This design was run with modified .lib files in place of the original ASAP7 PDK's. Gate delays, capacitances and power were changed (see the excerpt below), so these are not the results of the original ASAP7. The PDK's .lef, .gds and wire RC files are unchanged.

## src/rtl/lsu_access_sequencer.sv

```systemverilog
// lsu_access_sequencer: splits misaligned RV32 loads/stores into one or two word accesses and merges load data.
module lsu_access_sequencer #(
    parameter int ADDR_W = 32
) (
    input  logic              clk,
    input  logic              rst,
    input  logic              i_req_valid,
    output logic              o_req_ready,
    input  logic              i_req_we,
    input  logic [2:0]        i_func3,
    input  logic [ADDR_W-1:0] i_addr,
    input  logic [31:0]       i_wdata,
    output logic              o_resp_valid,
    output logic [31:0]       o_rdata,
    output logic              o_split,
    output logic              o_dmem_req,
    output logic              o_dmem_we,
    output logic [ADDR_W-1:0] o_dmem_addr,
    output logic [3:0]        o_dmem_be,
    output logic [31:0]       o_dmem_wdata,
    input  logic              i_dmem_gnt,
    input  logic              i_dmem_rvalid,
    input  logic [31:0]       i_dmem_rdata
);
    typedef enum logic [2:0] {IDLE, REQ0, WAIT0, REQ1, WAIT1, DONE} state_t;

    state_t            r_state;
    logic              r_we;
    logic [2:0]        r_f3;
    logic [1:0]        r_off;
    logic [ADDR_W-1:0] r_addr_b;
    logic [3:0]        r_be_b;
    logic [31:0]       r_wdata_b;
    logic [31:0]       r_a;

    logic [3:0]        w_base;
    logic [7:0]        w_mask;
    logic [63:0]       w_wide;
    logic [ADDR_W-1:0] w_word_a;
    logic [31:0]       w_lo;
    logic [31:0]       w_sh;
    logic [31:0]       w_ext;

    always_comb begin
        w_base   = i_func3[1:0] == 2'd0 ? 4'h1 : i_func3[1:0] == 2'd1 ? 4'h3 : 4'hf;
        w_mask   = {4'h0, w_base} << i_addr[1:0];
        w_wide   = {32'h0, i_wdata} << {i_addr[1:0], 3'b000};
        w_word_a = {i_addr[ADDR_W-1:2], 2'b00};
        // Word B always arrives last, so it is taken straight from the bus.
        w_lo     = r_state == WAIT0 ? i_dmem_rdata : r_a;
        w_sh     = 32'({i_dmem_rdata, w_lo} >> {r_off, 3'b000});
        w_ext    = r_f3[1:0] == 2'd0 ? {{24{~r_f3[2] & w_sh[7]}}, w_sh[7:0]} :
                   r_f3[1:0] == 2'd1 ? {{16{~r_f3[2] & w_sh[15]}}, w_sh[15:0]} : w_sh;
    end

    always_ff @(posedge clk) begin
        if (rst) begin
            r_state      <= IDLE;
            r_we         <= 1'b0;
            r_f3         <= 3'd0;
            r_off        <= 2'd0;
            r_addr_b     <= '0;
            r_be_b       <= 4'h0;
            r_wdata_b    <= 32'h0;
            r_a          <= 32'h0;
            o_req_ready  <= 1'b1;
            o_resp_valid <= 1'b0;
            o_rdata      <= 32'h0;
            o_split      <= 1'b0;
            o_dmem_req   <= 1'b0;
            o_dmem_we    <= 1'b0;
            o_dmem_addr  <= '0;
            o_dmem_be    <= 4'h0;
            o_dmem_wdata <= 32'h0;
        end else begin
            case (r_state)
                IDLE: if (i_req_valid) begin
                    r_state      <= REQ0;
                    r_we         <= i_req_we;
                    r_f3         <= i_func3;
                    r_off        <= i_addr[1:0];
                    r_addr_b     <= w_word_a + ADDR_W'(4);
                    r_be_b       <= w_mask[7:4];
                    r_wdata_b    <= w_wide[63:32];
                    o_req_ready  <= 1'b0;
                    o_split      <= |w_mask[7:4];
                    o_dmem_req   <= 1'b1;
                    o_dmem_we    <= i_req_we;
                    o_dmem_addr  <= w_word_a;
                    o_dmem_be    <= w_mask[3:0];
                    o_dmem_wdata <= w_wide[31:0];
                end
                REQ0, REQ1: if (i_dmem_gnt) begin
                    if (r_state == REQ0 && o_split) begin
                        o_dmem_addr  <= r_addr_b;
                        o_dmem_be    <= r_be_b;
                        o_dmem_wdata <= r_wdata_b;
                    end
                    if (r_we && r_state == REQ0 && o_split) begin
                        r_state <= REQ1;
                    end else begin
                        o_dmem_req <= 1'b0;
                        o_dmem_we  <= 1'b0;
                        if (r_we) begin
                            r_state      <= DONE;
                            o_resp_valid <= 1'b1;
                        end else begin
                            r_state <= r_state == REQ0 ? WAIT0 : WAIT1;
                        end
                    end
                end
                WAIT0: if (i_dmem_rvalid) begin
                    r_a <= i_dmem_rdata;
                    if (o_split) begin
                        r_state    <= REQ1;
                        o_dmem_req <= 1'b1;
                    end else begin
                        r_state      <= DONE;
                        o_resp_valid <= 1'b1;
                        o_rdata      <= w_ext;
                    end
                end
                WAIT1: if (i_dmem_rvalid) begin
                    r_state      <= DONE;
                    o_resp_valid <= 1'b1;
                    o_rdata      <= w_ext;
                end
                DONE: begin
                    r_state      <= IDLE;
                    o_resp_valid <= 1'b0;
                    o_split      <= 1'b0;
                    o_req_ready  <= 1'b1;
                end
                default: r_state <= IDLE;
            endcase
        end
    end
endmodule

```

## config.mk

```make
export PLATFORM = asap7
export DESIGN_NAME = lsu_access_sequencer
export DESIGN_NICKNAME = d
export VERILOG_FILES = /design/src/rtl/lsu_access_sequencer.sv
export SDC_FILE = /design/constraint.sdc
export NUM_CORES = 1
export LEC_CHECK = 0
export BC_NLDM_LIB_FILES = /design/modified/asap7sc7p5t_AO_RVT_FF_nldm_211120.lib /design/modified/asap7sc7p5t_INVBUF_RVT_FF_nldm_220122.lib /design/modified/asap7sc7p5t_OA_RVT_FF_nldm_211120.lib /design/modified/asap7sc7p5t_SIMPLE_RVT_FF_nldm_211120.lib /design/modified/asap7sc7p5t_SEQ_RVT_FF_nldm_220123.lib
export BUFFER_PORTS_ARGS = -buffer_cell BUFx3_ASAP7_75t_R
export CORE_ASPECT_RATIO = 1.75
export CORE_MARGIN = 0.5
export CORE_UTILIZATION = 35
export CORNER = BC
export CTS_CLUSTER_DIAMETER = 15
export DETAILED_ROUTE_END_ITERATION = 6
export PLACE_DENSITY = 0.66
export SLEW_MARGIN = 5
export SYNTH_ARGS = -nofsm -noshare
export SYNTH_HDL_FRONTEND = slang
export SYNTH_SLANG_ARGS = --single-unit
```

## constraint.sdc

```tcl
# times in ps, capacitances in fF
create_clock -name clk -period 412 [get_ports clk]
set_input_delay 20.6 -clock clk [delete_from_list [all_inputs] [get_ports clk]]
set_output_delay 20.6 -clock clk [all_outputs]
set_load 2 [all_outputs]
```

## asap7_excerpts/config.mk

```make
# From asap7/config.mk (excerpt)
# The design's config.mk overrides what is set with ?=.
export DONT_USE_CELLS          = *x1p*_ASAP7* *xp*_ASAP7*
export DONT_USE_CELLS          += SDF* ICG*
export IO_PLACER_H             ?= M4
export IO_PLACER_V             ?= M5
export MIN_ROUTING_LAYER       ?= M2
export MIN_CLK_ROUTING_LAYER   ?= M4
export MAX_ROUTING_LAYER       ?= M7
```

## asap7_excerpts/tech.lef

```lef
# From asap7/lef/asap7_tech_1x_201209.lef (excerpt)
LAYER M1
  TYPE ROUTING ;
  DIRECTION VERTICAL ;
  PITCH 0.036 ;
  WIDTH 0.018 ;
END M1
LAYER M2
  TYPE ROUTING ;
  DIRECTION HORIZONTAL ;
  WIDTH 0.018 ;
  PITCH 0.045 0.036 ;
END M2
LAYER M3
  TYPE ROUTING ;
  DIRECTION VERTICAL ;
  PITCH 0.036 ;
  WIDTH 0.018 ;
END M3
LAYER M4
  TYPE ROUTING ;
  DIRECTION HORIZONTAL ;
  PITCH 0.048 ;
  WIDTH 0.024 ;
END M4
LAYER M5
  TYPE ROUTING ;
  DIRECTION VERTICAL ;
  PITCH 0.048 ;
  WIDTH 0.024 ;
END M5
LAYER M6
  TYPE ROUTING ;
  DIRECTION HORIZONTAL ;
  PITCH 0.064 ;
  WIDTH 0.032 ;
END M6
LAYER M7
  TYPE ROUTING ;
  DIRECTION VERTICAL ;
  PITCH 0.064 ;
  WIDTH 0.032 ;
  TYPE ROUTING ;
  DIRECTION VERTICAL ;
END M7
# From asap7/lef/asap7sc7p5t_28_R_1x_220121a.lef (excerpt)
SITE asap7sc7p5t
  CLASS CORE ;
  SIZE 0.054 BY 0.270 ;
END asap7sc7p5t
```

## asap7_excerpts/setRC.tcl

```tcl
# From asap7/setRC.tcl (excerpt)
# kohm/um and fF/um, for estimates until the routed wires are extracted.
set_layer_rc -layer M2 -resistance 4.62311E-02 -capacitance 1.84542E-01
set_layer_rc -layer M3 -resistance 3.63251E-02 -capacitance 1.53955E-01
set_layer_rc -layer M4 -resistance 2.03083E-02 -capacitance 1.89434E-01
set_layer_rc -layer M5 -resistance 1.93005E-02 -capacitance 1.71593E-01
set_layer_rc -layer M6 -resistance 1.18619E-02 -capacitance 1.76146E-01
set_layer_rc -layer M7 -resistance 1.25311E-02 -capacitance 1.47030E-01
set_wire_rc -signal -resistance 3.23151E-02 -capacitance 1.73323E-01
set_wire_rc -clock -resistance 5.13971E-02 -capacitance 1.44549E-01
```

## asap7_excerpts/modified/cells.lib

```liberty
/* Modified .lib (not the original ASAP7 values) */
/* Excerpt of the modified library that the flow read. It holds, for a selection of cell families,
   the type with the most total area after synthesis (run 1). It also covers part of the worst setup
   path after synthesis (run 1). Delay tables are given for some arcs of that path, cut to the rows
   and columns near its slews and loads. Of an arc's conditions, only those that set its delay on
   the path are kept. The other tables are samples, cut to their first index points. All files have
   the units and conditions of the first. Other cells, attributes and tables are omitted. */
/* /design/modified/asap7sc7p5t_AO_RVT_FF_nldm_211120.lib (modified) */
library (asap7sc7p5t_AO_RVT_FF_nldm_211120) {
  delay_model : table_lookup;
  capacitive_load_unit (1,ff);
  leakage_power_unit : "1pW";
  time_unit : "1ps";
  voltage_unit : "1V";
  nom_voltage : 0.77;
  lu_table_template (delay_template_7x7_x1) {
    variable_1 : input_net_transition;
    variable_2 : total_output_net_capacitance;
  }
  power_lut_template (power_template_7x7_x1) {
    variable_1 : input_transition_time;
    variable_2 : total_output_net_capacitance;
  }
  cell (AO21x1_ASAP7_75t_R) {
    area : 0.08748;
    leakage_power () {
      value : 89.3965;
    }
    pin (Y) {
      direction : output;
      function : "(A1 * A2) + (B)";
      internal_power () {
        related_pin : "B";
        when : "(!A1 * !A2)";
        rise_power (power_template_7x7_x1) {
          index_1 ("5, 10, 20");
          index_2 ("0.72, 1.44");
          values ( \
            "0.231687, 0.242587", \
            "0.220563, 0.229531", \
            "0.214049, 0.222179" \
          );
        }
      }
    }
    pin (A1) {
      direction : input;
      capacitance : 0.886611;
      rise_capacitance : 0.886611;
      fall_capacitance : 0.874584;
    }
    pin (A2) {
      direction : input;
      capacitance : 0.906867;
      rise_capacitance : 0.906867;
      fall_capacitance : 0.906621;
    }
    pin (B) {
      direction : input;
      capacitance : 0.907282;
      rise_capacitance : 0.89635;
      fall_capacitance : 0.907282;
    }
  }
  cell (AO221x1_ASAP7_75t_R) {
    area : 0.1458;
    pin (Y) {
      direction : output;
      function : "(A1 * A2) + (B1 * B2) + (C)";
      timing () {
        related_pin : "C";
        timing_sense : positive_unate;
        timing_type : combinational;
        when : "(A1 * !A2 * B1 * !B2)";
        cell_fall (delay_template_7x7_x1) {
          index_1 ("20, 40");
          index_2 ("0.72, 1.44, 2.88");
          values ( \
            "19.9802, 22.0857, 25.5868", \
            "23.1318, 25.2808, 28.86" \
          );
        }
      }
    }
    pin (A1) {
      direction : input;
      capacitance : 0.749889;
      rise_capacitance : 0.739138;
      fall_capacitance : 0.749889;
    }
    pin (A2) {
      direction : input;
      capacitance : 0.701003;
      rise_capacitance : 0.696936;
      fall_capacitance : 0.701003;
    }
    pin (B1) {
      direction : input;
      capacitance : 0.815722;
      rise_capacitance : 0.815702;
      fall_capacitance : 0.815722;
    }
    pin (B2) {
      direction : input;
      capacitance : 0.768748;
      rise_capacitance : 0.768748;
      fall_capacitance : 0.761491;
    }
    pin (C) {
      direction : input;
      capacitance : 0.764209;
      rise_capacitance : 0.753164;
      fall_capacitance : 0.764209;
    }
  }
}
/* /design/modified/asap7sc7p5t_INVBUF_RVT_FF_nldm_220122.lib (modified) */
library (asap7sc7p5t_INVBUF_RVT_FF_nldm_211120) {
  lu_table_template (delay_template_7x7_x1) {
    variable_1 : input_net_transition;
    variable_2 : total_output_net_capacitance;
  }
  cell (BUFx2_ASAP7_75t_R) {
    area : 0.0729;
    leakage_power () {
      value : 187.874;
    }
    pin (Y) {
      direction : output;
      function : "A";
      timing () {
        related_pin : "A";
        timing_sense : positive_unate;
        timing_type : combinational;
        cell_rise (delay_template_7x7_x1) {
          index_1 ("5, 10");
          index_2 ("5.76, 11.52");
          values ( \
            "18.862, 26.4668", \
            "20.3698, 27.9732" \
          );
        }
      }
    }
    pin (A) {
      direction : input;
      capacitance : 0.755925;
      rise_capacitance : 0.755925;
      fall_capacitance : 0.755485;
    }
  }
  cell (INVx1_ASAP7_75t_R) {
    area : 0.04374;
    leakage_power () {
      value : 57.7307;
    }
    pin (Y) {
      direction : output;
      function : "!A";
    }
    pin (A) {
      direction : input;
      capacitance : 0.861482;
      rise_capacitance : 0.861434;
      fall_capacitance : 0.861482;
    }
  }
  cell (INVx2_ASAP7_75t_R) {
    area : 0.05832;
    pin (Y) {
      direction : output;
      function : "!A";
      timing () {
        related_pin : "A";
        timing_sense : negative_unate;
        timing_type : combinational;
        cell_rise (delay_template_7x7_x1) {
          index_1 ("10, 20");
          index_2 ("1.44, 2.88");
          values ( \
            "6.84242, 9.2969", \
            "9.00226, 12.2766" \
          );
        }
      }
    }
    pin (A) {
      direction : input;
      capacitance : 1.66377;
      rise_capacitance : 1.66256;
      fall_capacitance : 1.66377;
    }
  }
}
/* /design/modified/asap7sc7p5t_OA_RVT_FF_nldm_211120.lib (modified) */
library (asap7sc7p5t_OA_RVT_FF_nldm_211120) {
  lu_table_template (delay_template_7x7_x1) {
    variable_1 : input_net_transition;
    variable_2 : total_output_net_capacitance;
  }
  power_lut_template (power_template_7x7_x1) {
    variable_1 : input_transition_time;
    variable_2 : total_output_net_capacitance;
  }
  cell (OA211x2_ASAP7_75t_R) {
    area : 0.11664;
    leakage_power () {
      value : 255.997;
    }
    pin (Y) {
      direction : output;
      function : "(A1 * B * C) + (A2 * B * C)";
      timing () {
        related_pin : "B";
        timing_sense : positive_unate;
        timing_type : combinational;
        when : "(A1 * A2 * C)";
        cell_fall (delay_template_7x7_x1) {
          index_1 ("5, 10");
          index_2 ("1.44, 2.88, 5.76");
          values ( \
            "22.5024, 25.0358, 29.0602", \
            "23.896, 26.4265, 30.4601" \
          );
        }
      }
      internal_power () {
        related_pin : "C";
        when : "(!A1 * A2 * B)";
        rise_power (power_template_7x7_x1) {
          index_1 ("5, 10");
          index_2 ("1.44, 2.88, 5.76");
          values ( \
            "0.28057, 0.287905, 0.299194", \
            "0.277968, 0.285055, 0.296441" \
          );
        }
      }
    }
    pin (A1) {
      direction : input;
      capacitance : 0.676458;
      rise_capacitance : 0.670799;
      fall_capacitance : 0.676458;
    }
    pin (A2) {
      direction : input;
      capacitance : 0.713024;
      rise_capacitance : 0.712584;
      fall_capacitance : 0.713024;
    }
    pin (B) {
      direction : input;
      capacitance : 0.546271;
      rise_capacitance : 0.546271;
      fall_capacitance : 0.537864;
    }
    pin (C) {
      direction : input;
      capacitance : 0.559076;
      rise_capacitance : 0.559076;
      fall_capacitance : 0.548928;
    }
  }
}
/* /design/modified/asap7sc7p5t_SIMPLE_RVT_FF_nldm_211120.lib (modified) */
library (asap7sc7p5t_SIMPLE_RVT_FF_nldm_250407) {
  lu_table_template (delay_template_7x7) {
    variable_1 : input_net_transition;
    variable_2 : total_output_net_capacitance;
  }
  cell (AND2x2_ASAP7_75t_R) {
    area : 0.08748;
    cell_leakage_power : 204.712;
    leakage_power () {
      value : 204.712;
    }
    pin (Y) {
      direction : output;
      function : "(A * B)";
    }
    pin (A) {
      direction : input;
      capacitance : 0.582493;
      rise_capacitance : 0.582493;
      fall_capacitance : 0.570863;
    }
    pin (B) {
      direction : input;
      capacitance : 0.594321;
      rise_capacitance : 0.593423;
      fall_capacitance : 0.594321;
    }
  }
  cell (AND3x1_ASAP7_75t_R) {
    area : 0.08748;
    pin (Y) {
      direction : output;
      function : "(A * B * C)";
      timing () {
        related_pin : "A";
        timing_sense : positive_unate;
        timing_type : combinational;
        cell_rise (delay_template_7x7) {
          index_1 ("10, 20, 40");
          index_2 ("0.72, 1.44, 2.88");
          values ( \
            "12.292, 14.132, 17.2865", \
            "14.0911, 15.9407, 19.1052", \
            "16.5145, 18.3826, 21.6287" \
          );
        }
      }
    }
    pin (A) {
      direction : input;
      capacitance : 0.672922;
      rise_capacitance : 0.671995;
      fall_capacitance : 0.672922;
    }
    pin (B) {
      direction : input;
      capacitance : 0.63082;
      rise_capacitance : 0.63082;
      fall_capacitance : 0.619314;
    }
    pin (C) {
      direction : input;
      capacitance : 0.66478;
      rise_capacitance : 0.66478;
      fall_capacitance : 0.652482;
    }
  }
  cell (NAND2x1_ASAP7_75t_R) {
    area : 0.08748;
    cell_leakage_power : 127.79;
    leakage_power () {
      value : 127.79;
    }
    pin (Y) {
      direction : output;
      function : "(!A) + (!B)";
    }
    pin (A) {
      direction : input;
      capacitance : 1.30557;
      rise_capacitance : 1.30557;
      fall_capacitance : 1.26483;
    }
    pin (B) {
      direction : input;
      capacitance : 1.30747;
      rise_capacitance : 1.30552;
      fall_capacitance : 1.30747;
    }
  }
  cell (NAND3x1_ASAP7_75t_R) {
    area : 0.16038;
    pin (Y) {
      direction : output;
      function : "(!A) + (!B) + (!C)";
      timing () {
        related_pin : "C";
        timing_sense : negative_unate;
        timing_type : combinational;
        cell_fall (delay_template_7x7) {
          index_1 ("5, 10, 20");
          index_2 ("1.44, 2.88");
          values ( \
            "6.36981, 8.57249", \
            "7.04157, 9.26117", \
            "7.89027, 10.2824" \
          );
        }
      }
    }
    pin (A) {
      direction : input;
      capacitance : 1.71902;
      rise_capacitance : 1.71369;
      fall_capacitance : 1.71902;
    }
    pin (B) {
      direction : input;
      capacitance : 1.67217;
      rise_capacitance : 1.67217;
      fall_capacitance : 1.61787;
    }
    pin (C) {
      direction : input;
      capacitance : 1.61343;
      rise_capacitance : 1.61343;
      fall_capacitance : 1.55329;
    }
  }
  cell (NOR2x1_ASAP7_75t_R) {
    area : 0.08748;
    cell_leakage_power : 99.5442;
    leakage_power () {
      value : 99.5442;
    }
    pin (Y) {
      direction : output;
      function : "(!A * !B)";
      timing () {
        related_pin : "A";
        timing_sense : negative_unate;
        timing_type : combinational;
        cell_rise (delay_template_7x7) {
          index_1 ("5, 10");
          index_2 ("0.72, 1.44, 2.88");
          values ( \
            "8.30596, 10.6185, 15.1415", \
            "9.79789, 12.1842, 16.7298" \
          );
        }
      }
    }
    pin (A) {
      direction : input;
      capacitance : 1.63416;
      rise_capacitance : 1.57913;
      fall_capacitance : 1.63416;
    }
    pin (B) {
      direction : input;
      capacitance : 1.65629;
      rise_capacitance : 1.65629;
      fall_capacitance : 1.65335;
    }
  }
  cell (OR2x2_ASAP7_75t_R) {
    area : 0.08748;
    cell_leakage_power : 159.131;
    leakage_power () {
      value : 159.131;
    }
    pin (Y) {
      direction : output;
      function : "(A) + (B)";
      timing () {
        related_pin : "A";
        timing_sense : positive_unate;
        timing_type : combinational;
        cell_rise (delay_template_7x7) {
          index_1 ("5, 10");
          index_2 ("1.44, 2.88");
          values ( \
            "14.4265, 16.8054", \
            "16.0028, 18.3755" \
          );
        }
      }
    }
    pin (A) {
      direction : input;
      capacitance : 0.57986;
      rise_capacitance : 0.567126;
      fall_capacitance : 0.57986;
    }
    pin (B) {
      direction : input;
      capacitance : 0.577762;
      rise_capacitance : 0.577762;
      fall_capacitance : 0.577186;
    }
  }
  cell (TIELOx1_ASAP7_75t_R) {
    area : 0.04374;
    cell_leakage_power : 2.64521;
    leakage_power () {
      value : 2.64521;
    }
    pin (L) {
      direction : output;
      function : "0";
    }
  }
  cell (XNOR2x2_ASAP7_75t_R) {
    area : 0.16038;
    cell_leakage_power : 333.428;
    leakage_power () {
      value : 333.428;
    }
    pin (Y) {
      direction : output;
      function : "(A * B) + (!A * !B)";
      timing () {
        related_pin : "A";
        timing_sense : non_unate;
        timing_type : combinational;
        cell_rise (delay_template_7x7) {
          index_1 ("5, 10");
          index_2 ("1.44, 2.88, 5.76");
          values ( \
            "24.8824, 27.6032, 32.4882", \
            "26.2688, 28.9962, 33.8762" \
          );
        }
      }
    }
    pin (A) {
      direction : input;
      capacitance : 1.14717;
      rise_capacitance : 1.14038;
      fall_capacitance : 1.14717;
    }
    pin (B) {
      direction : input;
      capacitance : 1.0752;
      rise_capacitance : 1.0752;
      fall_capacitance : 0.97331;
    }
  }
}
/* /design/modified/asap7sc7p5t_SEQ_RVT_FF_nldm_220123.lib (modified) */
library (asap7sc7p5t_SEQ_RVT_FF_nldm_220123) {
  lu_table_template (delay_template_7x7) {
    variable_1 : input_net_transition;
    variable_2 : total_output_net_capacitance;
  }
  power_lut_template (passive_power_template_7x1) {
    variable_1 : input_transition_time;
  }
  cell (DFFHQNx1_ASAP7_75t_R) {
    area : 0.2916;
    leakage_power () {
      value : 272.763;
    }
    pin (QN) {
      direction : output;
      function : "IQN";
      timing () {
        related_pin : "CLK";
        timing_sense : non_unate;
        timing_type : rising_edge;
        cell_fall (delay_template_7x7) {
          index_1 ("5, 10");
          index_2 ("0.72, 1.44");
          values ( \
            "29.3211, 32.568", \
            "30.7089, 33.9586" \
          );
        }
      }
    }
    pin (CLK) {
      direction : input;
      capacitance : 0.610752;
      rise_capacitance : 0.605415;
      fall_capacitance : 0.610752;
      internal_power () {
        when : "(!D * !QN)";
        fall_power (passive_power_template_7x1) {
          index_1 ("5, 10, 20");
          values ( \
            "1.28469, 1.27432, 1.26509" \
          );
        }
      }
    }
    pin (D) {
      direction : input;
      capacitance : 0.726979;
      rise_capacitance : 0.726979;
      fall_capacitance : 0.72453;
    }
    ff (IQN,IQNN) {
      clocked_on : "CLK";
      next_state : "!D";
    }
  }
}
```

(results with the modified .lib)
### Word-level counts from Yosys, hierarchy flattened

Cells that the tools add are included.
Widths: inputs -> output; s select.

| storage, ports and cells | value |
|---|---|
| register bits | 214 |
| latch bits | 0 |
| RAM bits | 0 |
| ROM bits | 0 |
| bits of input ports | 105 |
| output and inout port bits | 105 |
| logic and storage cells | 111 |
| memories kept | 0 |

| cells by class | value |
|---|---|
| add/sub/neg operators | 1 |
| $mul | 0 |
| divide/modulo/power cells | 0 |
| magnitude comparators | 0 |
| eq/ne operators | 16 |
| shifts and indexed selects | 3 |
| multiplexer cells | 49 |
| bitwise gates (word level) | 3 |
| reduce and logical (&&, ||, !) cells | 22 |

Operators by type and width:

| operator | number |
|---|---|
| $mux 32 | 12 |
| $pmux 32 s2 | 3 |
| $shl 32x5->64 | 1 |
| $shr 64x5->32 | 1 |
| $add 32x3->32 const B | 1 |
| $mux 3 | 8 |
| $mux 4 | 5 |
| $ne 2x2->1 const B | 9 |
| $reduce_and 4->1 | 4 |
| $mux 1 | 14 |
| $pmux 3 s4 | 1 |
| $pmux 4 s2 | 1 |
| $shl 4x2->8 | 1 |
| $reduce_and 7->1 | 1 |
| $eq 3x2->1 const B | 2 |
| $eq 3x3->1 const B | 2 |
| $pmux 1 s2 | 3 |
| $reduce_and 2->1 | 3 |
| $reduce_and 6->1 | 1 |
| $reduce_bool 2->1 | 3 |
| $eq 2x1->1 const B | 2 |
| $logic_not 2->1 | 2 |
| $pmux 1 s4 | 1 |
| $reduce_bool 4->1 | 1 |
| 9 further kinds | 12 |

### Logic depth before layout (Yosys ltp)

Gate-level depths: netlist (run 1).

| depth | value |
|---|---|
| depth in word-level cells | 9 |
| gate-level depth with buffers | 10 |
| mapped depth without buffers | 6 |

### Worst setup path after synthesis (run 1)

OpenSTA, ideal clock, no wires.

| timing | value |
|---|---|
| path type | register to register |
| start point | reg r_state[0] |
| end point | reg o_dmem_wdata[10] |
| library setup time | 8.4 ps |
| arrival | 205.0 ps |
| data required time | 403.6 ps |
| slack | 198.6 ps |
| cell stages (with the launch flop) | 11 |
| path buffers | 4 |
| period minus slack after synthesis | 213.4 ps |
| cell sequence | DFFHQNx1 BUFx4f INVx2 BUFx2 AND3x1 AO21x1 NAND3x1 BUFx2 BUFx2 AO221x1 OA211x2 |

| on the way | value |
|---|---|
| word-level cells in the longest chain between the ends | 4 |
| elaborated cells on any way between the ends | 11 |
| classes of those cells | eq/ne: 5; mux: 1; reduce/logical: 5 |

Ends and longest elaborated chain:

| item | line | source |
|---|---|---|
| start: declaration | 27 | `state_t r_state;` |
| start signal: assignment | 108 | `r_state <= r_state == REQ0 ? WAIT0 : WAIT1;` |
| $eq 3x1->1 or $eq 3x2->1 (tied branches) | 76, 94 |  |
| $reduce_or 2->1 or $logic_and 1x1->1 (tied branches) | 76, 94 |  |
| $ne 2x2->1 (no line) or $reduce_bool 2->1 (tied branches) | - |  |
| $reduce_and 4->1 (no line) | - |  |
| end signal: assignment | 91 | `o_dmem_wdata <= w_wide[31:0];` |
| end signal: assignment | 97 | `o_dmem_wdata <= r_wdata_b;` |
| end: declaration | 20 | `output logic [31:0] o_dmem_wdata,` |

Parallel ways exist; a longest one is shown, timed or not.
A chain may end at the register's enable or synchronous reset.

### Final worst setup path (run 1)

| timing | value |
|---|---|
| start point | reg r_state[1] |
| end point | reg r_a[9] |

| on the way | value |
|---|---|
| word-level cells in the longest chain between the ends | 2 |

Ends and longest elaborated chain:

| item | line | source |
|---|---|---|
| $eq 3x2->1 | 76 | `case (r_state)` |
| $reduce_and 2->1 (no line) | - |  |
| end signal: assignment | 113 | `r_a <= i_dmem_rdata;` |
| end: declaration | 34 | `logic [31:0] r_a;` |

No other way between the ends.

### Use of the excerpt's cells after synthesis (run 1)

Cells by type:

| library cell | number | area of all instances (µm²) |
|---|---|---|
| DFFHQNx1 | 201 | 58.612 |
| OA211x2 | 151 | 17.613 |
| AO21x1 | 119 | 10.410 |
| BUFx2 | 113 | 8.238 |
| NAND2x1 | 90 | 7.873 |
| INVx1 | 171 | 7.480 |
| AND2x2 | 71 | 6.211 |
| AO221x1 | 35 | 5.103 |
| XNOR2x2 | 22 | 3.528 |
| AND3x1 | 38 | 3.324 |
| OR2x2 | 14 | 1.225 |
| NOR2x1 | 8 | 0.700 |
| NAND3x1 | 2 | 0.321 |
| INVx2 | 1 | 0.058 |
| TIELOx1 | 1 | 0.044 |
| other types (23) | 293 | 38.768 |
| all cells | 1330 | 169.507 |

### Slew, load and delay along the worst setup path after synthesis (run 1)

OpenSTA, ideal clock, no wires.

| start of the path | value |
|---|---|
| path type | register to register |
| launch clock arrival | 0.0 ps |

Arcs:

| library cell | pins | edges | input transition (ps) | fanout | load (fF) | cell delay (ps) | output arrival (ps) |
|---|---|---|---|---|---|---|---|
| DFFHQNx1 | CLK to QN | rise to fall | 0.0 | 1 | 1.43 | 31.1 | 31.1 |
| BUFx4f | A to Y | fall to fall | 15.7 | 9 | 8.24 | 19.6 | 50.8 |
| INVx2 | A to Y | fall to rise | 13.4 | 2 | 1.36 | 7.4 | 58.2 |
| BUFx2 | A to Y | rise to rise | 8.5 | 10 | 6.98 | 21.5 | 79.7 |
| AND3x1 | A to Y | rise to rise | 23.1 | 1 | 0.90 | 14.9 | 94.6 |
| AO21x1 | B to Y | rise to rise | 7.8 | 2 | 2.28 | 12.8 | 107.4 |
| NAND3x1 | C to Y | rise to fall | 13.7 | 3 | 2.27 | 8.7 | 116.1 |
| BUFx2 | A to Y | fall to fall | 14.7 | 10 | 6.05 | 22.4 | 138.5 |
| BUFx2 | A to Y | fall to fall | 17.7 | 10 | 7.64 | 25.2 | 163.7 |
| AO221x1 | C to Y | fall to fall | 21.5 | 1 | 0.54 | 19.7 | 183.3 |
| OA211x2 | B to Y | fall to fall | 6.6 | 1 | 0.72 | 21.7 | 205.0 |

| end of the path | value |
|---|---|
| arrival | 205.0 ps |
| data required time | 403.6 ps |
| slack | 198.6 ps |

(results with the modified .lib)
==> results of run 1 <==
worst max-delay path by stage:
stage | from | to | slack [ps] | cells after the start
CTS | r_state[1] | r_a[17] | 101 | 5
floorplan | r_state[0] | o_dmem_wdata[10] | 199 | 10
finish | r_state[1] | r_a[9] | 89 | 5
detailed placement | r_state[1] | r_a[17] | 114 | 4
global route | r_state[1] | r_a[9] | 84 | 5
global placement | r_state[1] | r_a[17] | 117 | 4
state kept, by name (all words and copies together) (netlist names):
| register | cells |
|---|---|
| r_f3 | 3 |
| r_a | 32 |
| r_off | 2 |
| o_dmem_addr | 30 |
| r_wdata_b | 24 |
| r_state | 3 |
| o_split | 1 |
| o_resp_valid | 1 |
| o_req_ready | 1 |
| o_dmem_be | 4 |
| o_dmem_req | 1 |
| r_we | 1 |
| o_dmem_wdata | 32 |
| o_dmem_we | 1 |
| r_be_b | 3 |
| r_addr_b | 30 |
| o_rdata | 32 |
layer usage:
metal,global-route usage,vias to the layer above,routed length (um)
M7,0,-,0
M6,0,0,0
M5,0.0193,0,112
M4,0.0166,117,375
M3,0.209,810,2200
M2,0.215,7406,1560
M1,-,5334,-
worst min-delay path, stage by stage:
cell and delay, ps:
BUFx2 11, BUFx3 13, BUFx2 13, OA211x2 18
cells in the final DEF, fill, tap and decap left out, types with 12 or more instances in the layout:
cell type  count
AO221x1       35
AOI211x1      45
AND4x1        30
OA211x2      151
AO21x1       119
INVx1        169
DFFHQNx1     201
OA22x2        12
AOI21x1       27
XNOR2x2       22
AND2x2        71
AND3x1        38
BUFx2        205
OA21x2        70
OR3x1         14
BUFx3        218
OR2x2         14
AO22x1        13
NAND2x1       88
report_power, final:
part	total, mW	switching [mW]	internal [mW]
Sequential	1.76	0.0867	1.68
Clock	0.728	0.293	0.434
Combinational	1.52	0.696	0.825
Total	4.01	1.08	2.94
cells by family after synthesis:
kind of cell    Yosys count  synth area share
flops                   201             0.346
other cells               1          0.000258
compound gates          521             0.376
xor+xnor                 29            0.0274
buf+inv                 298             0.101
simple gates            280             0.150
through the flow:
| step | setup WS [ps] | std cells | power, mW |
|---|---|---|---|
| floorplan | 199 | 1331 | 2.98 |
| global placement | 117 | 1643 | 3.26 |
| detailed placement | 114 | 1643 | 3.26 |
| CTS | 101 | 1862 | 4.02 |
| global route | 84.0 | 1863 | 4.10 |
| finish | 89.2 | 1863 | 4.01 |
area by class of cell:
class                      count  area (sq um)  area share
clock buffer                  17          3.99      0.0195
multi-input combinational    830          93.9       0.458
inverter                     173          7.67      0.0374
timing repair buffer         426          34.6       0.169
sequential                   201          58.6       0.286
tap                          214          6.24      0.0304
tie                            2        0.0875    0.000426
==> results.md, run 1 <==
### Worst setup path
• 76 ps — Slowest Stage Delay on Critical Path
• DFFHQNx1 — slowest CP cell
• flip-flop to flip-flop — kind of critical path
• INVx1, AND3x1, NAND2x2, OA211x2, BUFx2 — CP Cell Sequence
• r_a[9] — FF-to-FF End
• 55 — critical path fanouts, max
• 380 ps — Worst Path Arrival
• 5 — R2R depth
• 2 — buffer and inverter count on the worst path
• flip-flop — crit start category
• 89 ps — slack of the worst reg-to-reg path
• r_state[1] — Critical R2R Launch
• simple AND/OR/NAND/NOR gates — cell family with most CP delay
• 469 ps — Critical Path RT
• flip-flop — kind of end point of the critical path

### Layout
• 205 sq um — Layout Cell Area excl Fill
• 0.503 — fraction of layout instances using a drive strength above 1
• 0.428 — Core Util, Final
• 2,318 — fill cell count
• 0 — number of antenna diodes
• 21.0% — Layout area overhead
• 1,750 — net total in the final layout

### Logic synthesis
• 1,330 — gate count of the mapped netlist
• 0.346 — fraction of the yosys area taken by sequential cells
• 201 — synthesized flop and latch total
• DFFHQNx1 — leading register cell type out of synthesis
• 0.346 — portion of synthesized cell area occupied by the leading cell type
• 38 — count of distinct cell types in the synthesized netlist
• 0.127 sq um — Mean Syn Cell Area
• DFFHQNx1 (35%), OA211x2 (10%), AO21x1 (6.1%) — cells taking the most area after synthesis
• DFFHQNx1 — library cell with the largest summed area after synthesis
• DFFHQNx1 — cell with the most instances after synthesis
• 1 — Synth Warn #
• DFFHQNx1 (201), INVx1 (171), OA211x2 (151) — most common library cells after synthesis
• 0 — proportion of register bits with asynchronous set or reset after synthesis
• 170 sq um — synthesized area

### Placed design
• 186 sq um — post-place instance area
• 207 — count of port buffers added during placement
• 0.560 — routability congestion estimate
• 2850 um — detailed placer's ending HPWL

### Timing
• 0.784 — period utilization
• 6.15 ps — Clock Skew
• 0 — Final Hold Viols
• 190 ps — slew at the pin closest to its max-slew limit
• 323 ps — shortest period the worst path allows
• 2.21 ps — worst hold margin
• 0 ps — final-layout setup total negative slack
• 0 — number of pins with negative max-slew slack in the final report
• 0.408 — relative max-transition margin
• 3.10 GHz — maximum achievable frequency
• 0 — number of setup violations in the final report
• false — unrepaired setup endpoints after global routing

### GRT
• 12,800 — via count of the first global-routing pass
• 0.0956 — GRT Total Usage
• 76 — maximum number of pins on one net before global-route repair
• 6590 um — wire length of the first global-routing pass
• 0 — Congestion Overflow GR

### Run
• 0 — max capacitance violation total

### Clock tree
• 63 ps — Clk Latency, worst-skew pair
• BUFx8 — CTS root buf
• 0 — setup fix buffers added after clock tree synthesis
• 1 — H-tree levels
• built — TritonCTS clock tree
• 11 — CTS Buf Count
• 0 — quantity of gates resized following cts
• 19 ps — clock edge transition at the registers on the reported setup and hold paths
• 202 — CTS Hold Buffers Added
• 201 — clock net sink count
• 3 — maximum number of buffers from clock root to sink

### Power
• 19,600 nW/um^2 — PD cells
• 250 nW — leakage power
• 12,100 uV — maximum resistive drop on vdd

### Drt
• 0 — post-route DRC violation count
• 2.28 um — average routed wire per standard cell
• 0 — post-detailed-route count of antenna-violating nets
• 7.34 — vias per cell
• 4 — drt pass-1 iters
• 4250 um — final wirelength
• 376 — initial DRC count
• 13,700 — via count

### Die
• 107 — number of rows created at floorplan
• 210 — I/O Pins
• 30.1 um — floorplan die height
• 479 sq um — floorplan core area
• 0.354 — initial standard-cell utilization of the core
• 17.6 um — Die Span X
• 531 sq um — total die area

### Min path
• primary input to flip-flop — Hold Crit Class
• 4 — hold path cells
• r_a[21] — Min-Delay Endpoint
• i_dmem_rdata[21] — hold wc startpoint

### Outcome
• completed — result of the run

(Power assumes the default switching activity.)
==> inputs of run 2 (changes only) <==
==> constraint.sdc (replaced) <==
# times in ps, capacitances in fF
create_clock -name clk -period 305 [get_ports clk]
set_input_delay 15.25 -clock clk [delete_from_list [all_inputs] [get_ports clk]]
set_output_delay 15.25 -clock clk [all_outputs]
set_load 2 [all_outputs]
(results with the modified .lib)
==> run 2 against run 1 <==
Net effect:
- the flow now finishes with violations (negative hold slack)
- combinational power is 40% higher
- first-iteration DRC count fell by 22%
- global-route usage grew 0.13 points
- non-clock buffer count grew 72
==> results.md, run 2 (synthesis results as in run 1) <==
### Drt
• 0 — post-detailed-route count of antenna-violating nets, unchanged
• 2290 um — DR WL M3, was 2200 um
• 2.23 um — average routed wire per standard cell, was 2.28 um
• 13,900 — via count, was 13,700
• 4 — drt pass-1 iters, unchanged
• 292 — initial DRC count, was 376
• 1550 um — wl on M2, was 1560 um
• 0 — post-route DRC violation count, unchanged
• 361 um — DR WL M4, was 375 um
• 7.18 — vias per cell, was 7.34
• 4310 um — final wirelength, was 4250 um

### Timing
• 7.02 ps — Clock Skew, was 6.15 ps
• 0 — number of setup violations in the final report, unchanged
• 144 ps — slew at the pin closest to its max-slew limit, was 190 ps
• 265 ps — shortest period the worst path allows, was 323 ps
• 39.5 ps — Final Worst Setup Slack, was 89.2 ps
• false — unrepaired setup endpoints after global routing, unchanged
• 0.551 — relative max-transition margin, was 0.408
• -0.870 ps — worst hold margin, was 2.21 ps
• 1 — Final Hold Viols, was 0
• 0.870 — period utilization, was 0.784
• 0 — number of pins with negative max-slew slack in the final report, unchanged
• 0 ps — final-layout setup total negative slack, unchanged
• 3.77 GHz — maximum achievable frequency, was 3.10 GHz

### GRT
• 6670 um — wire length of the first global-routing pass, was 6590 um
• 13,200 — via count of the first global-routing pass, was 12,800
• 52 — maximum number of pins on one net before global-route repair, was 76
• 0 — Congestion Overflow GR, unchanged
• 0.0969 — GRT Total Usage, was 0.0956

### Power
• 4.00 mW — Int Power, was 2.94 mW
• 26,000 nW/um^2 — PD cells, was 19,600 nW/um^2
• 261 nW — leakage power, was 250 nW
• 0.435 — sequential cell fraction of total power, was 0.440
• 0.389 — part of the total power dissipated in combinational logic, was 0.379
• 0.271 — switching share of total power, was 0.268
• 0.177 — part of the power in the clock network, was 0.181
• 14,500 uV — maximum resistive drop on vdd, was 12,100 uV
• 1.48 mW — net load switching power, was 1.08 mW

### Layout
• 93.9 sq um — area of the multi-input gates, unchanged
• 0.440 — Core Util, Final, was 0.428
• 58.6 sq um — FF+latch area, unchanged
• BUFx2 — most common cell after layout, fill and taps aside, was BUFx3
• 1,822 — net total in the final layout, was 1,750
• o_dmem_wdata: 32 flops, o_rdata: 32 flops, r_a: 32 flops — Top Registers, unchanged
• BUFx2 (256), BUFx3 (232), DFFHQNx1 (201), INVx1 (169), OA211x2 (151) — commonest cells after routing, fill and taps aside, was BUFx3 (218), BUFx2 (205), DFFHQNx1 (201), INVx1 (169), OA211x2 (151)
• 0 — number of antenna diodes, unchanged
• 24.4% — Layout area overhead, was 21.0%
• 0.524 — fraction of layout instances using a drive strength above 1, was 0.503
• 2,371 — fill cell count, was 2,318

### Clock tree
• 201 — clock net sink count, unchanged
• 64 ps — Clk Latency, worst-skew pair, was 63 ps
• 11 — CTS Buf Count, unchanged
• BUFx8 — CTS root buf, unchanged
• 3 — maximum number of buffers from clock root to sink, unchanged
• 1 — H-tree levels, unchanged
• 24 ps — clock edge transition at the registers on the reported setup and hold paths, was 19 ps
• built — TritonCTS clock tree, unchanged

### Outcome
• complete, but fails checks — result of the run, was completed
• negative hold slack — failing checks

### Worst setup path
• 35 — critical path fanouts, max, was 55
• r_state[2] — CP Launch Point, was r_state[1]
• r_state[2] — Critical R2R Launch, was r_state[1]
• 40 ps — slack of the worst reg-to-reg path, was 89 ps
• 6 — R2R depth, was 5
• 324 ps — Worst Path Arrival, was 380 ps
• 364 ps — Critical Path RT, was 469 ps
• flip-flop — crit start category, unchanged
• flip-flop to flip-flop — kind of critical path, unchanged
• r_wdata_b[18] — Critical path destination, was r_a[9]
• r_wdata_b[18] — FF-to-FF End, was r_a[9]
• flip-flop — kind of end point of the critical path, unchanged

### Placed design
• 52.9 ps — DP Worst Slack, was 114 ps
• 0.545 — routability congestion estimate, was 0.560
• 2970 um — detailed placer's ending HPWL, was 2850 um
• 207 — count of port buffers added during placement, unchanged

### Die
• 210 — I/O Pins, unchanged
• 30.1 um — floorplan die height, unchanged
• 107 — number of rows created at floorplan, unchanged
• 531 sq um — total die area, unchanged
• 0.354 — initial standard-cell utilization of the core, unchanged
• 17.6 um — Die Span X, unchanged
• 479 sq um — floorplan core area, unchanged

### Run
• 0 — max capacitance violation total, unchanged

### Min path
• primary input to flip-flop — Hold Crit Class, unchanged

==> run 2: changes by cell type in the layout (fill, tap and decap cells not counted), sizes merged <==
cell  previous run  this run
BUF            443       512
INV            173       176
==> run 2: power by group through the flow <==
stage	clock network [mW]	registers, mW	logic (mW)
final	0.968	2.38	2.13
after global routing	1.00	2.39	2.20
after CTS	0.978	2.39	2.13
after detailed placement	0	2.45	1.99
after global placement	0	2.45	1.98
after floorplan	0	2.43	1.60
==> run 2: final cells by class <==
cell class,instances,area share
tap,214,0.0296
multi-input combinational,830,0.445
inverter,173,0.0364
timing repair buffer,498,0.192
clock inverter,3,0.00124
tie,2,0.000415
clock buffer,14,0.0174
sequential,201,0.278
==> run 2: worst min path at each step <==
stage / to / start / cells past startpoint
floorplan: o_dmem_we / i_req_we / 2
global placement: o_dmem_we / i_req_we / 3
detailed placement: o_dmem_we / i_req_we / 3
CTS: r_addr_b[24] / i_addr[23] / 5
global route: r_wdata_b[9] / i_wdata[25] / 6
finish: r_addr_b[24] / i_addr[23] / 5
==> run 2: worst max-delay path, cell delays in order, from the launching register on <==
cell,delay (ps)
DFFHQNx1,45
BUFx3,41
NAND2x2,49
NOR2x1,55
AO22x1,28
BUFx2,13
AND2x2,9
==> run 2: timing repair <==
| item | CTS | global route |
|---|---|---|
| hold buffers | 256 | 0 |
| gates resized for setup | 0 | 0 |
| setup buffers | 0 | 0 |
| hold endpoints to repair | 176 | 0 |
==> run 2: metal layers <==
| layer | share of wire | vias to the layer above | global-route usage |
|---|---|---|---|
| M1 | - | 5478 | - |
| M2 | 0.36 | 7446 | 0.209 |
| M3 | 0.53 | 854 | 0.220 |
| M4 | 0.084 | 122 | 0.0160 |
| M5 | 0.026 | 0 | 0.0195 |
| M6 | 0 | 0 | 0 |
| M7 | 0 | - | 0 |
==> run 2: per-stage QoR <==
step           instance area, sq um  power, mW  std cells
6_report                        211       5.48       1935
4_1_cts                         211       5.49       1935
3_5_place_dp                    188       4.44       1662
3_3_place_gp                    188       4.44       1662
2_1_floorplan                   170       4.03       1331
5_1_grt                         211       5.59       1935
==> inputs of run 3 (changes only) <==
--- a/config.mk
+++ b/config.mk
@@ -13,6 +13,7 @@
 export CORNER = BC
 export CTS_CLUSTER_DIAMETER = 15
 export DETAILED_ROUTE_END_ITERATION = 6
+export HOLD_SLACK_MARGIN = 2.0
 export PLACE_DENSITY = 0.66
 export SLEW_MARGIN = 5
 export SYNTH_ARGS = -nofsm -noshare
(results with the modified .lib)
==> run 3 against run 2 <==
Net effect:
- the flow now finishes without violations
- final cell count up 0.88%
- register-to-register slack better by 3 ps
- critical path type unchanged
- critical path depth unchanged
- die area unchanged
- sequential power about the same
- clock power about the same
==> results.md, run 3 (synthesis results as in run 1) <==
### Drt
• 2310 um — DR WL M3, was 2290 um
• 4340 um — final wirelength, was 4310 um
• 0 — post-route DRC violation count, unchanged
• 376 um — DR WL M4, was 361 um
• 1540 um — wl on M2, was 1550 um
• 7.17 — vias per cell, was 7.18
• 5 — drt pass-1 iters, was 4
• 341 — initial DRC count, was 292
• 2.22 um — average routed wire per standard cell, was 2.23 um
• 0 — post-detailed-route count of antenna-violating nets, unchanged
• 14,000 — via count, was 13,900

### Power
• 0.433 — sequential cell fraction of total power, was 0.435
• 0.176 — part of the power in the clock network, was 0.177
• 262 nW — leakage power, was 261 nW
• 1.49 mW — net load switching power, was 1.48 mW
• 4.01 mW — Int Power, was 4.00 mW
• 14,500 uV — maximum resistive drop on vdd, about the same
• 25,900 nW/um^2 — PD cells, was 26,000 nW/um^2
• 0.391 — part of the total power dissipated in combinational logic, was 0.389
• 5.50 mW — overall power, was 5.48 mW
• 0.270 — switching share of total power, was 0.271

### Clock tree
• built — TritonCTS clock tree, unchanged
• 0 — quantity of gates resized following cts, unchanged
• 24 ps — clock edge transition at the registers on the reported setup and hold paths, about the same
• 3 — maximum number of buffers from clock root to sink, unchanged
• 273 — CTS Hold Buffers Added, was 256
• 11 — CTS Buf Count, unchanged
• 201 — clock net sink count, unchanged
• BUFx8 — CTS root buf, unchanged
• 62 ps — Clk Latency, worst-skew pair, was 64 ps
• 1 — H-tree levels, unchanged
• 0 — setup fix buffers added after clock tree synthesis, unchanged

### Outcome
• completed — result of the run, was complete, but fails checks

### Worst setup path
• 35 — critical path fanouts, max, unchanged
• flip-flop to flip-flop — kind of critical path, unchanged
• simple AND/OR/NAND/NOR gates — cell family with most CP delay, unchanged
• flip-flop — crit start category, unchanged
• 366 ps — Critical Path RT, was 364 ps
• 54 ps — Slowest Stage Delay on Critical Path, was 55 ps
• flip-flop — kind of end point of the critical path, unchanged
• NOR2x1 — slowest CP cell, unchanged
• 2 — buffer and inverter count on the worst path, unchanged
• 323 ps — Worst Path Arrival, was 324 ps
• BUFx3, NAND2x2, NOR2x1, AO22x1, BUFx2, AND2x2 — CP Cell Sequence, unchanged

### GRT
• 0.0973 — GRT Total Usage, was 0.0969
• 13,200 — via count of the first global-routing pass, about the same
• 0 — Congestion Overflow GR, unchanged
• 6700 um — wire length of the first global-routing pass, was 6670 um
• 52 — maximum number of pins on one net before global-route repair, unchanged

### Layout
• o_dmem_wdata: 32 flops, o_rdata: 32 flops, r_a: 32 flops — Top Registers, unchanged
• 0.528 — fraction of layout instances using a drive strength above 1, was 0.524
• 1,952 — count of non-filler cells in the finished layout, was 1,935
• 212 sq um — Layout Cell Area excl Fill, was 211 sq um
• BUFx2 (273), BUFx3 (232), DFFHQNx1 (201), INVx1 (169), OA211x2 (151) — commonest cells after routing, fill and taps aside, was BUFx2 (256), BUFx3 (232), DFFHQNx1 (201), INVx1 (169), OA211x2 (151)
• 1,839 — net total in the final layout, was 1,822
• 0 — number of antenna diodes, unchanged
• BUFx2 — most common cell after layout, fill and taps aside, unchanged
• 25.1% — Layout area overhead, was 24.4%

### Timing
• 2.36 ps — worst hold margin, was -0.870 ps
• 0 — Final Hold Viols, was 1
• 0 — number of setup violations in the final report, unchanged
• 262 ps — shortest period the worst path allows, was 265 ps
• false — unrepaired setup endpoints after global routing, unchanged
• 144 ps — slew at the pin closest to its max-slew limit, about the same
• 0.549 — relative max-transition margin, was 0.551
• 0 ps — final-layout setup total negative slack, unchanged
• 0 — number of pins with negative max-slew slack in the final report, unchanged
• 5.88 ps — Clock Skew, was 7.02 ps
• 0.860 — period utilization, was 0.870
• 3.81 GHz — maximum achievable frequency, was 3.77 GHz

### Die
• 531 sq um — total die area, unchanged
• 210 — I/O Pins, unchanged
• 0.354 — initial standard-cell utilization of the core, unchanged
• 17.6 um — Die Span X, unchanged
• 107 — number of rows created at floorplan, unchanged
• 30.1 um — floorplan die height, unchanged
• 479 sq um — floorplan core area, unchanged

### Placed design
• 188 sq um — post-place instance area, unchanged
• 0.545 — routability congestion estimate, unchanged
• 2970 um — detailed placer's ending HPWL, unchanged
• 207 — count of port buffers added during placement, unchanged
• 1,662 — Placed Cells incl. Taps, unchanged

### Min path
• primary input to flip-flop — Hold Crit Class, unchanged

### Run
• 0 — max capacitance violation total, unchanged

## run 3: changes by cell type in the layout (fill, tap and decap cells not counted)
| cell | delta |
|---|---|
| BUFx2 | +17 |
## run 3: path summary, 6_finish.rpt
path	to	cells after the start	start	slack, ps
worst min register to register	o_resp_valid	1	o_resp_valid	35
worst max register to register	r_wdata_b[23]	6	r_state[2]	43
worst max-delay path	r_wdata_b[23]	6	r_state[2]	43
worst min-delay path	o_dmem_addr[31]	6	i_addr[31]	2
## run 3: final cells by class
| type | instances | area (sq um) |
|---|---|---|
| Fill cell | 2370 | 267 |
| Multi-Input combinational cell | 830 | 93.9 |
| Sequential cell | 201 | 58.6 |
| Timing Repair Buffer | 515 | 41.7 |
| Inverter | 173 | 7.67 |
| Tap cell | 214 | 6.24 |
| Clock buffer | 14 | 3.67 |
| Clock inverter | 3 | 0.262 |
| Tie cell | 2 | 0.0875 |
## run 3: through the flow
step	worst slack [ps]	util
finish	42.8	0.443
global route	32.6	0.443
CTS	40.5	0.443
detailed placement	52.9	0.393
global placement	54.4	0.393
floorplan	91.6	-
## run 3: tightest hold or removal path, stage by stage
cell	delay, ps
BUFx2	11
BUFx3	11
BUFx2	14
NAND2x1	6
OA211x2	16
AOI211x1	6
## run 3: metal layers
layer | GRT usage | part of all wire | vias to the layer above
M3 | 0.222 | 0.53 | 865
M6 | 0 | 0 | 0
M2 | 0.210 | 0.36 | 7504
M1 | - | - | 5512
M5 | 0.0186 | 0.024 | 0
M7 | 0 | 0 | -
M4 | 0.0162 | 0.087 | 118
## run 3: power groups by stage
stage                     clock network (mW)  logic, mW  registers, mW
after floorplan                            0       1.60           2.43
after global placement                     0       1.98           2.45
after detailed placement                   0       1.99           2.45
after CTS                              0.978       2.15           2.39
after global routing                    1.00       2.22           2.39
final                                  0.968       2.15           2.38
